## src/rtl/sram_bus_pkg.sv

```systemverilog
// Shared types and constants for the external SRAM bus responder.
package sram_bus_pkg;

  // Responder state; 3-bit encoding, IDLE is the reset state.
  typedef enum logic [2:0] {
    S_IDLE  = 3'd0,
    S_SETUP = 3'd1,
    S_READ  = 3'd2,
    S_WRITE = 3'd3,
    S_HOLD  = 3'd4,
    S_ACK   = 3'd5,
    S_DONE  = 3'd6
  } state_t;

  localparam int WAIT_W   = 4;   // wait-state counter width
  localparam int MIN_WAIT = 1;   // smallest legal strobe length
  localparam int MAX_WAIT = 15;  // largest value the counter can hold
  localparam int SRAM_AW  = 18;  // {bank, cpu address}

endpackage

```

## src/rtl/sram_wait_ctr.sv

```systemverilog
// Loadable down-counter that flags the last cycle of a strobe.
// last is high while the count equals 1, so a strobe of N cycles ends
// when the counter has been enabled for N cycles after a load of N.
module sram_wait_ctr
  import sram_bus_pkg::*;
(
  input  logic              clk25mhz,
  input  logic              resetn,
  input  logic              load,
  input  logic [WAIT_W-1:0] value,
  input  logic              en,
  output logic              last
);

  logic [WAIT_W-1:0] count;

  // Load has priority; decrement saturates at zero.
  always_ff @(posedge clk25mhz) begin
    if (!resetn) begin
      count <= '0;
    end else if (load) begin
      count <= value;
    end else if (en && (count != '0)) begin
      count <= count - WAIT_W'(1);
    end
  end

  assign last = (count == WAIT_W'(1));

endmodule

```

## src/rtl/sram_bus_responder.sv

```systemverilog
// Responder end of the Z80 external memory bus: converts one initiator
// request into a timed asynchronous SRAM cycle and returns a one-cycle ack.
//
// Handshake: the initiator raises i_cs with i_we/i_addr/i_bank/i_dat stable;
// those are sampled only in the IDLE cycle that sees i_cs=1. The responder
// pulses o_ack for exactly one cycle when the SRAM cycle is complete (o_dat
// valid on reads). A new request is accepted only after i_cs has been low
// for at least one cycle, so a held i_cs never retriggers; dropping i_cs
// early never truncates the SRAM cycle.
module sram_bus_responder
  import sram_bus_pkg::*;
#(
  parameter int RD_WAIT = 2,
  parameter int WR_WAIT = 2
) (
  input  logic               clk25mhz,
  input  logic               resetn,
  input  logic               i_cs,
  input  logic               i_we,
  input  logic [15:0]        i_addr,
  input  logic [1:0]         i_bank,
  input  logic [7:0]         i_dat,
  output logic [7:0]         o_dat,
  output logic               o_ack,
  output logic [SRAM_AW-1:0] o_sram_addr,
  output logic [7:0]         o_sram_dout,
  output logic               o_sram_doe,
  input  logic [7:0]         i_sram_din,
  output logic               o_sram_cs_n,
  output logic               o_sram_oe_n,
  output logic               o_sram_we_n
);

  if ((RD_WAIT < MIN_WAIT) || (RD_WAIT > MAX_WAIT)) begin : g_bad_rd_wait
    $error("sram_bus_responder: RD_WAIT out of range 1..15");
  end
  if ((WR_WAIT < MIN_WAIT) || (WR_WAIT > MAX_WAIT)) begin : g_bad_wr_wait
    $error("sram_bus_responder: WR_WAIT out of range 1..15");
  end

  localparam logic [WAIT_W-1:0] RD_CNT = WAIT_W'(RD_WAIT);
  localparam logic [WAIT_W-1:0] WR_CNT = WAIT_W'(WR_WAIT);

  state_t state, next_state;
  logic   we_l;
  logic   req_we;       // direction of the cycle being set up
  logic   ctr_load, ctr_en, ctr_last;
  logic   capture;
  logic   ack_d, cs_n_d, oe_n_d, we_n_d, doe_d;

  sram_wait_ctr u_wait_ctr (
    .clk25mhz (clk25mhz),
    .resetn   (resetn),
    .load     (ctr_load),
    .value    (i_we ? WR_CNT : RD_CNT),
    .en       (ctr_en),
    .last     (ctr_last)
  );

  // Next state, plus strobe values decoded from the state being entered so
  // that every SRAM strobe leaves a flop.
  always_comb begin
    next_state = state;
    req_we     = (state == S_IDLE) ? i_we : we_l;
    ctr_load   = 1'b0;
    ctr_en     = 1'b0;
    capture    = 1'b0;
    case (state)
      S_IDLE: begin
        if (i_cs) begin
          next_state = S_SETUP;
          ctr_load   = 1'b1;
        end
      end
      S_SETUP: next_state = we_l ? S_WRITE : S_READ;
      S_READ: begin
        ctr_en = 1'b1;
        if (ctr_last) begin
          capture    = 1'b1;
          next_state = S_ACK;
        end
      end
      S_WRITE: begin
        ctr_en = 1'b1;
        if (ctr_last) next_state = S_HOLD;
      end
      S_HOLD:  next_state = S_ACK;
      S_ACK:   next_state = S_DONE;
      S_DONE:  if (!i_cs) next_state = S_IDLE;
      default: next_state = S_IDLE;
    endcase

    ack_d  = (next_state == S_ACK);
    cs_n_d = !((next_state == S_SETUP) || (next_state == S_READ) ||
               (next_state == S_WRITE) || (next_state == S_HOLD));
    oe_n_d = !(((next_state == S_SETUP) && !req_we) || (next_state == S_READ));
    we_n_d = !(next_state == S_WRITE);
    doe_d  = ((next_state == S_SETUP) && req_we) ||
             (next_state == S_WRITE) || (next_state == S_HOLD);
  end

  // State and strobe registers; reset abandons any cycle in flight.
  always_ff @(posedge clk25mhz) begin
    if (!resetn) begin
      state       <= S_IDLE;
      o_ack       <= 1'b0;
      o_sram_cs_n <= 1'b1;
      o_sram_oe_n <= 1'b1;
      o_sram_we_n <= 1'b1;
      o_sram_doe  <= 1'b0;
    end else begin
      state       <= next_state;
      o_ack       <= ack_d;
      o_sram_cs_n <= cs_n_d;
      o_sram_oe_n <= oe_n_d;
      o_sram_we_n <= we_n_d;
      o_sram_doe  <= doe_d;
    end
  end

  // Request latch in IDLE and read-data capture on the last READ cycle.
  always_ff @(posedge clk25mhz) begin
    if (!resetn) begin
      o_sram_addr <= '0;
      o_sram_dout <= '0;
      we_l        <= 1'b0;
      o_dat       <= '0;
    end else begin
      if (ctr_load) begin
        o_sram_addr <= {i_bank, i_addr};
        o_sram_dout <= i_dat;
        we_l        <= i_we;
      end
      if (capture) o_dat <= i_sram_din;
    end
  end

endmodule

```

## config.mk

```make
export PLATFORM = ihp-sg13g2
export DESIGN_NAME = sram_bus_responder
export DESIGN_NICKNAME = d
export VERILOG_FILES = /design/src/rtl/sram_bus_pkg.sv /design/src/rtl/sram_wait_ctr.sv /design/src/rtl/sram_bus_responder.sv
export SDC_FILE = /design/constraint.sdc
export NUM_CORES = 1
export LEC_CHECK = 0
export BUFFER_PORTS_ARGS = -buffer_cell sg13g2_buf_2
export CAP_MARGIN = 40
export CORE_UTILIZATION = 30
export DETAILED_ROUTE_END_ITERATION = 16
export PLACE_DENSITY = 0.57
export SLEW_MARGIN = 10
export SYNTH_ARGS = -nofsm -noshare
export SYNTH_HDL_FRONTEND = slang
export SYNTH_SLANG_ARGS = --single-unit
export TNS_END_PERCENT = 5
```

## constraint.sdc

```tcl
create_clock -name clk25mhz -period 2.52 [get_ports clk25mhz]
set_input_delay 0.252 -clock clk25mhz [delete_from_list [all_inputs] [get_ports clk25mhz]]
set_output_delay 0.252 -clock clk25mhz [all_outputs]
set_load 0.1 [all_outputs]
```

# Word level (Yosys, flattened, before mapping)
# Index checks and enable logic that the tools add are counted.
word_totals:
  input_bits: 38
  ff_bits: 47
  output_inout_bits: 39
  word_cells: 58
classes:
  eq_ne: 12
  mux: 14
  bitwise_logic: 1
  reduce_logical: 18
  add_sub_neg: 1
op_table:
  columns: ["cell", "n"]
  rows:
  - ["$pmux 3 s7", 1]
  - ["$eq 3x3->1 const B", 5]
  - ["$eq 3x2->1 const B", 4]
  - ["$mux 3", 4]
  - ["$mux 1", 7]
  - ["$eq 3x1->1 const B", 2]
  - ["$logic_or 1x1->1", 6]
  - ["$eq 4x1->1 const B", 1]
  - ["$logic_not 1->1", 4]
  - ["$mux 2", 2]
  - ["$reduce_bool 4->1", 1]
  - ["$reduce_or 2->1", 2]
  - ["$sub 4x1->4 const B", 1]
  - ["$logic_and 1x1->1", 3]
  - ["$logic_not 3->1", 1]
  - ["$reduce_bool 2->1", 1]
  - ["$not 1->1", 1]

# Depth between registers and ports, before layout
# Gate-level depths: netlist of the first run.
logic_depth:
  depth_word: 8
  depth_mapped: 7

# Hierarchy
# A second synthesis of the first run with hierarchy kept.
hier_totals:
  cells_unflattened: 244
  hier_area_um2: 4183.9
by_module_without_submodules:
  columns: ["module", "area_each_um2", "cells_per_inst", "seq_area_each_um2", "instances"]
  rows:
  - ["sram_bus_responder", 3743.0, 214, 2106.5, 1]
  - ["sram_wait_ctr", 440.9, 30, 196.0, 1]

# Worst setup path after synthesis of the first run
# No wires, ideal clock.
synth_timing:
  path_kind: "reg-to-reg"
  startpoint: "register state[0]"
  endpoint: "register o_sram_addr[11]"
  path_slack_ns: 1.538
  period_less_slack_ns: 0.982
  setup_ns: 0.117
  path_buffers: 3
  t_required_ns: 2.403
  arrival_time_ns: 0.865
  path_stages_with_launch: 8
  path_cell_list: "dfrbpq_1 > buf_8 > nand2b_2 > or3_1 > buf_4 > buf_8 > mux2_1 > and2_1"
synth_via:
  elab_chain_len: 2
synth_lines:
  columns: ["item", "line_no", "text"]
  rows:
  - ["start, declared", "sram_bus_responder.sv:44", "state_t state, next_state;"]
  - ["start signal, assigned", "sram_bus_responder.sv:112", "state <= next_state;"]
  - ["$logic_not 3->1", "sram_bus_responder.sv:68", "case (state)"]
  - ["$mux 1", "sram_bus_responder.sv:68", null]
  - ["end signal, assigned", "sram_bus_responder.sv:130", "o_sram_addr <= {i_bank, i_addr};"]
  - ["end, declared", "sram_bus_responder.sv:25", "output logic [SRAM_AW-1:0] o_sram_addr,"]
# Every way passes these cells.
# A chain may end at the register's enable or synchronous reset.

# Final worst setup path of the first run
layout_timing:
  startpoint: "register state[0]"
  endpoint: "register o_sram_addr[8]"
# The elaborated chain is that of the path after synthesis.

==> impl_metrics.py, run 1 <==
metrics = {
    "detailed_routing": {
        "ant_nets": 0,
        "route.detailed.drc": 0,
        "drtIter0Drc": 60,
        "dr_total_vias": 1610,
        "routed_wl_microns": 7250,
        "routed_via_density": 4.82,
        "wl_per_cell_microns": 21.7,
        "dr.pass1.iters": 5,
    },
    "floorplan": {
        "row_count": 30,
        "io_pins": 77,
        "die_w_microns": 150,
        "core_sq_mm": 0.0130,
        "dieArea_sq_mm": 0.0226,
        "taps": 0,
        "initial_core_util_pct": 30.7,
        "dieHeight_microns": 150,
    },
    "clocking": {
        "cts_setup_buffers": 0,
        "worstSkewPairLatency_ns": 0.23,
        "clk_pin_slew_ns": 0.05,
        "cts_tree": "done",
        "clock_path_buffers": 2,
        "postCtsHoldBufs": 0,
        "cts_made_buffers": 9,
        "root_buffer": "buf_4",
        "cts_resized": 0,
        "h-tree-depth": 3,
        "clock_sinks": 47,
    },
    "global_route": {
        "grt_max_degree": 9,
        "gr-total-overflow": 0,
        "grt_pass1_vias": 1772,
        "grt_use_total_pct": 4.50,
        "grt_antenna_before_repair": 0,
        "grt_pass1_wl_microns": 11000,
    },
    "logic_synthesis": {
        "synth_comb_area_leader": "simple AND/OR/NAND/NOR gates",
        "synth.avg_cell_area_sq_um": 19.9,
        "synth_compound_area_share_pct": 5.41,
        "ys.flop_type": "dfrbpq_1",
        "synth.area.mux_share_pct": 12.7,
        "netlist_area_sq_mm": 0.00399,
        "synth-seq-cells": 47,
        "synth_cell_type_count": 25,
        "synth-seq-area-share_pct": 57.7,
        "synth-warning-count": 1,
        "synthSimpleGateAreaFrac_pct": 18.3,
        "syn_inst": 201,
        "synth_xor_area_share_pct": 0,
    },
    "setup_path": {
        "rr_endpoint": "o_sram_addr[8]",
        "worstReg2RegStart": "state[0]",
        "path_common_cell": "buf_1",
        "required_ns": 2.64,
        "worst_setup_path_end_kind": "flop",
        "rr_worst_depth": 6,
        "arrival_ns": 1.42,
        "rrSetupSlack_ns": 1.22,
        "startpoint": "state[0]",
        "path_cells": "nand2b_2 > or3_1 > buf_1 > buf_1 > mux2_1 > and2_1",
        "cp-start-kind": "flop",
        "cp_slowest_cell": "buf_1",
        "path_class": "flop to flop",
        "critPathMaxStageDelay_ns": 0.25,
        "crit_fanout": 8,
    },
    "flow_run": {
        "maxCapViolCount": 0,
    },
    "power_and_ir_drop": {
        "p_total_mw": 1.72,
        "vdd_ir_drop_max_mv": 3.47,
        "cellPowerDensity_mw_per_mm2": 339,
        "leakage_nw": 515,
    },
    "sta": {
        "fin_crit_sh_pct": 51.7,
        "setup_viol_count_final": 0,
        "finalHoldViolations": 0,
        "totalNegativeSetupSlack_ns": 0,
        "max_slew_margin_pct": 90.2,
        "fin_skew_ns": 0.00355,
        "fmax_mhz": 767,
        "slew_violations": 0,
        "fin_crit_ns": 1.30,
        "drv_fanout": 0,
        "tightest_slew_ns": 0.245,
        "rsz0062_at_grt": "no",
    },
    "worst_hold_path": {
        "hp-start": "i_sram_din[3]",
        "hold_class": "input pin to flop",
        "holdPathEnd": "o_dat[3]",
        "hold_path_depth": 3,
    },
    "layout": {
        "stdcell_area_sq_mm": 0.00507,
        "drive_gt1_share_pct": 25.7,
        "layout.nets": 373,
        "syn2layout_area_growth_pct": 26.9,
        "diodes": 0,
    },
    "place": {
        "finalWeightedCongestion": 0.538,
        "port_buffers": 76,
        "dp_hpwl_microns": 5940,
        "placed_area_sq_mm": 0.00493,
    },
    "outcome": {
        "outcome": "finished, final reports clean",
    },
}
## where the power goes
group	switching, mW	total [mW]	internal, mW
registers	0.0170	1.08	1.07
logic	0.229	0.346	0.117
clock network	0.157	0.289	0.132
total	0.402	1.72	1.32
## flip-flops by register name (all words and copies together), names as in the netlist
register and flops:
o_sram_addr 18, o_sram_we_n 1, o_dat 8, o_ack 1, u_wait_ctr.count 4, we_l 1, state 3, o_sram_oe_n 1
o_sram_doe 1, o_sram_cs_n 1, o_sram_dout 8
## area by class of cell
| cell class | count | area, sq um |
|---|---|---|
| clock buffers | 9 | 131 |
| clock inverters | 1 | 5.44 |
| fillers | 846 | 7940 |
| inverters | 4 | 21.8 |
| multi-input cells | 133 | 1460 |
| flip-flops and latches | 47 | 2300 |
| tie cells | 47 | 341 |
| repair buffers | 93 | 813 |
## critical path, delay by kind of cell (launching register included)
kind / cells / cell delay (ns)
buf+inv: 2 / 0.47
flops: 1 / 0.19
mux: 1 / 0.21
simple gates: 3 / 0.32
## through the flow
step                      instances  hold slack [ns]  worst slack [ns]  utilization (%)
final                           334            0.187              1.22             39.0
after CTS                       334            0.176              1.17             39.0
after detailed placement        324            0.281              1.09             37.9
after global routing            334            0.164              1.05             39.0
after global placement          324            0.274              1.13             37.9
after floorplan                 247            0.274              1.54                -
## logic make-up (layout without fill, tap and decap cells)
kind of cell / after synthesis / in the layout
AO/OA/AOI/OAI: 23 / 23
other: 1 / 47
flip-flops: 47 / 47
buffers and inverters: 20 / 107
multiplexers: 28 / 28
AND/OR/NAND/NOR: 82 / 82
## layout by cell type (no fill, tap or decap), types with 5 or more instances in the layout
master and instances:
buf_1 17, buf_2 76, o21ai_1 13, dfrbpq_1 47
nor2_1 6, inv_1 5, nand3_1 13, and2_1 29
buf_4 9, mux2_1 28, nor2b_1 5, a21oi_1 8
nand2_1 12, tiehi 47, nor3_1 6
## per-layer routing
layer	part of all wire [%]	up-vias	GRT usage, %	wire [microns]
Metal5	0.50	-	0	36
Metal3	49	6	8.29	3520
Metal2	51	671	9.82	3680
Metal4	0.14	2	0	10
Metal1	-	931	-	-
## Yosys cell counts, types with 2 or more instances
master	number	area share (%)
dfrbpq_1	47	58
and2_1	29	6.6
mux2_1	28	13
nand3_1	13	3.0
o21ai_1	13	3.0
nand2_1	12	2.2
a21oi_1	8	1.8
buf_1	7	1.3
nor2_1	6	1.1
nor3_1	6	1.4
nor2b_1	5	1.1
buf_8	4	2.4
inv_1	4	0.55
nand2b_1	4	0.91
buf_4	3	1.1
buf_2	2	0.45
nand4_1	2	0.55
## worst max-delay path by stage
| stage | to | slack (ns) | cells after the start |
|---|---|---|---|
| after floorplan | o_sram_addr[11] | 1.54 | 7 |
| after global placement | o_sram_addr[9] | 1.13 | 7 |
| after detailed placement | o_sram_addr[8] | 1.09 | 7 |
| after CTS | o_sram_addr[8] | 1.17 | 6 |
| after global routing | o_sram_addr[8] | 1.05 | 6 |
| final | o_sram_addr[8] | 1.22 | 6 |
No activity file was read; power rests on OpenSTA's default activity.
==> run 2, diff against run 1 <==
--- a/config.mk
+++ b/config.mk
@@ -5,6 +5,7 @@
 export SDC_FILE = /design/constraint.sdc
 export NUM_CORES = 1
 export LEC_CHECK = 0
+export ABC_AREA = 1
 export BUFFER_PORTS_ARGS = -buffer_cell sg13g2_buf_2
 export CAP_MARGIN = 40
 export CORE_UTILIZATION = 30
==> constraint.sdc (replaced) <==
create_clock -name clk25mhz -period 1.2 [get_ports clk25mhz]
set_input_delay 0.12 -clock clk25mhz [delete_from_list [all_inputs] [get_ports clk25mhz]]
set_output_delay 0.12 -clock clk25mhz [all_outputs]
set_load 0.1 [all_outputs]
==> run 2 against run 1 <==
Sequential power grew 120%. Global-route usage grew 0.24 points. Core utilization grew 1.8 points. Setup slack lost 1.1 ns. Via count grew 8.7%. Critical path depth is the same. Routed wire length grew 1.5%. Synthesized cell count grew 14%. Clock skew grew 0.00065 ns.
==> impl_metrics.py, run 2 <==
metrics = {
    "logic_synthesis": {
        "synth_cell_type_count": 23,
        "synth-seq-area-share_pct": 60.0,
        "yosysTopAreaCell": "dfrbpq_1",
        "syn_inst": 229,
        "synth.avg_cell_area_sq_um": 16.8,
        "synth_most_common_cell": "dfrbpq_1",
        "synth-warning-count": 1,
        "synthTopCellsByArea": "dfrbpq_1, a21oi_1, o21ai_1",
        "synth_top_area_share_pct": 60.0,
        "synth-seq-cells": 47,
        "netlist_area_sq_mm": 0.00384,
        "ys.flop_type": "dfrbpq_1",
        "netlist_top_cells_count": "dfrbpq_1, inv_1, a21oi_1",
    },
    "place": {
        "dp_hpwl_microns": 6070,
        "port_buffers": 76,
        "finalWeightedCongestion": 0.511,
    },
    "power_and_ir_drop": {
        "vdd_ir_drop_max_mv": 6.43,
        "cellPowerDensity_mw_per_mm2": 741,
        "leakage_nw": 476,
        "p_total_mw": 3.74,
    },
    "floorplan": {
        "die_w_microns": 148,
        "dieHeight_microns": 148,
        "dieArea_sq_mm": 0.0219,
        "row_count": 29,
        "core_sq_mm": 0.0124,
        "taps": 0,
        "initial_core_util_pct": 31.0,
        "io_pins": 77,
    },
    "detailed_routing": {
        "dr.pass1.iters": 4,
        "ant_nets": 0,
        "routed_wl_microns": 7360,
        "wl_metal3_microns": 3030,
        "routed_via_density": 4.70,
        "drtIter0Drc": 54,
        "wl_metal2_microns": 4220,
        "metal4_length_microns": 111,
        "wl_per_cell_microns": 19.8,
        "dr_total_vias": 1750,
        "route.detailed.drc": 0,
    },
    "sta": {
        "max_slew_margin_pct": 91.0,
        "fin_skew_ns": 0.00420,
        "fmax_mhz": 961,
        "totalNegativeSetupSlack_ns": 0,
        "slew_violations": 0,
        "fin_crit_ns": 1.04,
        "tightest_slew_ns": 0.226,
        "finalHoldViolations": 0,
        "setup_viol_count_final": 0,
        "drv_fanout": 0,
        "rsz0062_at_grt": "no",
        "fin_crit_sh_pct": 86.7,
    },
    "global_route": {
        "gr-total-overflow": 0,
        "grt_pass1_vias": 1947,
        "grt_max_degree": 9,
        "grt_pass1_wl_microns": 11400,
        "grt_use_total_pct": 4.74,
        "grt_antenna_before_repair": 0,
    },
    "clocking": {
        "postCtsHoldBufs": 0,
        "root_buffer": "buf_4",
        "h-tree-depth": 3,
        "clock_sinks": 47,
        "worstSkewPairLatency_ns": 0.23,
        "cts_setup_buffers": 0,
        "cts_tree": "done",
        "clock_path_buffers": 2,
        "clk_pin_slew_ns": 0.05,
        "cts_made_buffers": 9,
        "cts_resized": 0,
    },
    "worst_hold_path": {
        "hold_class": "input pin to flop",
    },
    "layout": {
        "syn2layout_area_growth_pct": 31.4,
        "final_common_cell": "buf_2",
        "fin_util_pct": 40.8,
        "top_regs": "o_sram_addr: 18 flops, o_dat: 8 flops, o_sram_dout: 8 flops",
        "final_cell_mix": "buf_2, dfrbpq_1, tiehi",
        "diodes": 0,
        "layout.nets": 411,
        "drive_gt1_share_pct": 27.7,
        "top_register": "o_sram_addr",
        "largest_reg_flops": 18,
        "fill_cells": 792,
    },
    "setup_path": {
        "crit_fanout": 8,
        "arrival_ns": 1.14,
        "required_ns": 1.30,
        "cp-start-kind": "flop",
        "path_class": "flop to flop",
        "worst_setup_path_end_kind": "flop",
    },
    "outcome": {
        "outcome": "finished, final reports clean",
    },
    "flow_run": {
        "maxCapViolCount": 0,
    },
}
[run 2: through the flow]
| step | hold WS, ns | cell area, sq um | setup slack [ns] | std cells |
|---|---|---|---|---|
| 3_3_place_gp | 0.276 | 4910 | 0.178 | 362 |
| 2_1_floorplan | 0.219 | 4170 | 0.319 | 275 |
| 3_5_place_dp | 0.279 | 4910 | 0.118 | 362 |
| 6_report | 0.0511 | 5040 | 0.160 | 372 |
| 4_1_cts | 0.0349 | 5040 | 0.0904 | 372 |
| 5_1_grt | 0.0263 | 5040 | 0.0240 | 372 |
[run 2: layout make-up]
class	count	area [sq um]	area share, %
Clock buffer	9	131	2.59
Tie cell	47	341	6.76
Sequential cell	47	2300	45.6
Inverter	47	269	5.32
Timing Repair Buffer	99	902	17.9
Clock inverter	1	5.44	0.108
Multi-Input combinational cell	122	1090	21.7
[run 2: cell families (layout without fill, tap and decap cells)]
| family | Yosys count | after routing | synth area share, % |
|---|---|---|---|
| compound gates | 79 | 79 | 19.0 |
| buf+inv | 59 | 156 | 11.3 |
| flops | 47 | 47 | 60.0 |
| simple gates | 43 | 43 | 9.50 |
| other cells | 1 | 47 | 0.189 |
[run 2: worst paths after layout]
| path | from | end | slack, ns | cells after the start |
|---|---|---|---|---|
| worst max-delay path | state[2] | o_sram_dout[5] | 0.16 | 6 |
| worst min-delay path | i_addr[8] | o_sram_addr[8] | 0.05 | 3 |
| worst max register to register | state[2] | o_sram_dout[5] | 0.16 | 6 |
| worst min register to register | o_sram_addr[10] | o_sram_addr[10] | 0.29 | 2 |
[run 2: where the power goes]
part	internal (mW)	switching (mW)	total, mW
clock	0.278	0.326	0.604
sequential	2.28	0.0496	2.33
combinational	0.197	0.609	0.806
total	2.75	0.984	3.74
[run 2: critical path, cell delays in order, from the launching register on]
cell and delay, ns:
dfrbpq_1 0.23, nor2_2 0.10, and2_2 0.17, buf_4 0.14
buf_1 0.11, o21ai_1 0.07, a21oi_1 0.08
[run 2: layer usage]
metal / track usage (%) / share of wire (%)
Metal5: 0 / 0
Metal3: 7.42 / 41
Metal4: 0 / 1.5
Metal2: 12.1 / 57
==> run 3, diff against run 2 <==
--- a/config.mk
+++ b/config.mk
@@ -9,8 +9,10 @@
 export BUFFER_PORTS_ARGS = -buffer_cell sg13g2_buf_2
 export CAP_MARGIN = 40
 export CORE_UTILIZATION = 30
+export CTS_BUF_LIST = sg13g2_buf_4 sg13g2_buf_8
 export DETAILED_ROUTE_END_ITERATION = 16
-export PLACE_DENSITY = 0.57
+export PLACE_DENSITY = 0.61
+export REMOVE_ABC_BUFFERS = 1
 export SLEW_MARGIN = 10
 export SYNTH_ARGS = -nofsm -noshare
 export SYNTH_HDL_FRONTEND = slang
==> run 3 against run 2 <==
Clock power is 2% higher. Clock-buffer cell count stayed put. Sequential cell count stayed put. Clock skew is 0.0014 ns lower. Critical path depth stayed put. Largest power group unchanged. Sequential share of layout area is 0.20 points lower. Routed wire length is 0.87% higher. Via count is 1.2% lower. Sequential power hardly changed. Fmax is 1.0% lower. Final cell count is 0.81% higher. Global-route usage hardly changed.
==> impl_metrics.py, run 3 (synthesis results as in run 2) <==
metrics = {
    "detailed_routing": {
        "drtIter0Drc": 53,
        "routed_wl_microns": 7420,
        "routed_via_density": 4.61,
        "wl_metal2_microns": 4080,
        "wl_metal3_microns": 3320,
        "wl_per_cell_microns": 19.8,
        "dr_total_vias": 1729,
        "dr.pass1.iters": 4,
        "metal4_length_microns": 28,
        "route.detailed.drc": 0,
        "ant_nets": 0,
    },
    "global_route": {
        "grt_use_total_pct": 4.72,
        "grt_pass1_vias": 1862,
        "grt_max_degree": 9,
        "grt_antenna_before_repair": 0,
        "grt_pass1_wl_microns": 11400,
        "gr-total-overflow": 0,
    },
    "setup_path": {
        "cp-start-kind": "flop",
        "path_class": "flop to flop",
        "rr_worst_depth": 6,
        "crit_fanout": 8,
        "startpoint": "state[2]",
        "rrSetupSlack_ns": 0.15,
        "required_ns": 1.31,
        "worstReg2RegStart": "state[2]",
        "worst_setup_path_end_kind": "flop",
        "arrival_ns": 1.16,
    },
    "sta": {
        "fin_crit_sh_pct": 87.6,
        "setup_viol_count_final": 0,
        "fmax_mhz": 951,
        "max_slew_margin_pct": 91.1,
        "slew_violations": 0,
        "fin_crit_ns": 1.05,
        "fin_skew_ns": 0.00280,
        "drv_fanout": 0,
        "finalHoldViolations": 0,
        "rsz0062_at_grt": "no",
        "tightest_slew_ns": 0.224,
    },
    "clocking": {
        "clock_sinks": 47,
        "cts_setup_buffers": 0,
        "worstSkewPairLatency_ns": 0.23,
        "cts_made_buffers": 9,
        "postCtsHoldBufs": 0,
        "cts_tree": "done",
        "root_buffer": "buf_4",
        "clock_path_buffers": 2,
        "clk_pin_slew_ns": 0.05,
        "cts_resized": 0,
        "h-tree-depth": 3,
    },
    "layout": {
        "top_register": "o_sram_addr",
        "layout.nets": 414,
        "final_cell_mix": "buf_2, dfrbpq_1, tiehi",
        "final_common_cell": "buf_2",
        "diodes": 0,
        "largest_reg_flops": 18,
        "syn2layout_area_growth_pct": 32.0,
        "drive_gt1_share_pct": 28.3,
        "fin_util_pct": 41.0,
        "top_regs": "o_sram_addr: 18 flops, o_dat: 8 flops, o_sram_dout: 8 flops",
    },
    "floorplan": {
        "row_count": 29,
        "core_sq_mm": 0.0124,
        "initial_core_util_pct": 31.0,
        "die_w_microns": 148,
        "io_pins": 77,
        "dieArea_sq_mm": 0.0219,
        "taps": 0,
        "dieHeight_microns": 148,
    },
    "place": {
        "dp_hpwl_microns": 6020,
        "port_buffers": 76,
        "finalWeightedCongestion": 0.544,
    },
    "worst_hold_path": {
        "hold_class": "input pin to flop",
        "hold_path_depth": 3,
        "hp-start": "i_dat[1]",
    },
    "outcome": {
        "outcome": "finished, final reports clean",
    },
    "power_and_ir_drop": {
        "vdd_ir_drop_max_mv": 8.64,
        "p_total_mw": 3.75,
        "cellPowerDensity_mw_per_mm2": 739,
        "leakage_nw": 477,
    },
    "flow_run": {
        "maxCapViolCount": 0,
    },
}
-- run 3: power by group --
part | switching, mW | internal (mW)
Clock | 0.341 | 0.278
Combinational | 0.611 | 0.190
Sequential | 0.0474 | 2.28
-- run 3: stage by stage --
stage          setup TNS, ns  worst slack (ns)  cell area, sq um  hold slack [ns]  instances
2_1_floorplan          -1.89            -0.149              4000            0.189        263
3_3_place_gp               0             0.107              4910            0.278        364
3_5_place_dp               0             0.103              4920            0.280        365
4_1_cts                    0            0.0822              5060           0.0323        375
5_1_grt                    0            0.0123              5070           0.0175        375
6_report                   0             0.149              5070           0.0460        375
-- run 3: worst paths after layout --
check | end
worst max-delay path | o_sram_dout[4]
worst min-delay path | o_sram_dout[1]
worst max register to register | o_sram_dout[4]
worst min register to register | o_sram_addr[10]
-- run 3: worst max-delay path: stages, from the launching register on --
cell,delay (ns)
dfrbpq_1,0.24
nor2_2,0.09
and2_1,0.16
buf_2,0.15
buf_2,0.14
o21ai_1,0.07
a21oi_1,0.08
-- run 3: area by class of cell --
type	count	area [sq um]
Clock inverter	1	5.44
Inverter	47	269
Tie cell	47	341
Fill cell	795	7300
Clock buffer	9	131
Timing Repair Buffer	102	925
Sequential cell	47	2300
Multi-Input combinational cell	122	1090
-- run 3: routing by layer --
metal / GRT usage [%] / part of all wire (%) / vias up
Metal1: - / - / 1014
Metal2: 11.1 / 55 / 707
Metal3: 8.08 / 45 / 8
Metal4: 0 / 0.38 / 0
Metal5: 0 / 0 / -
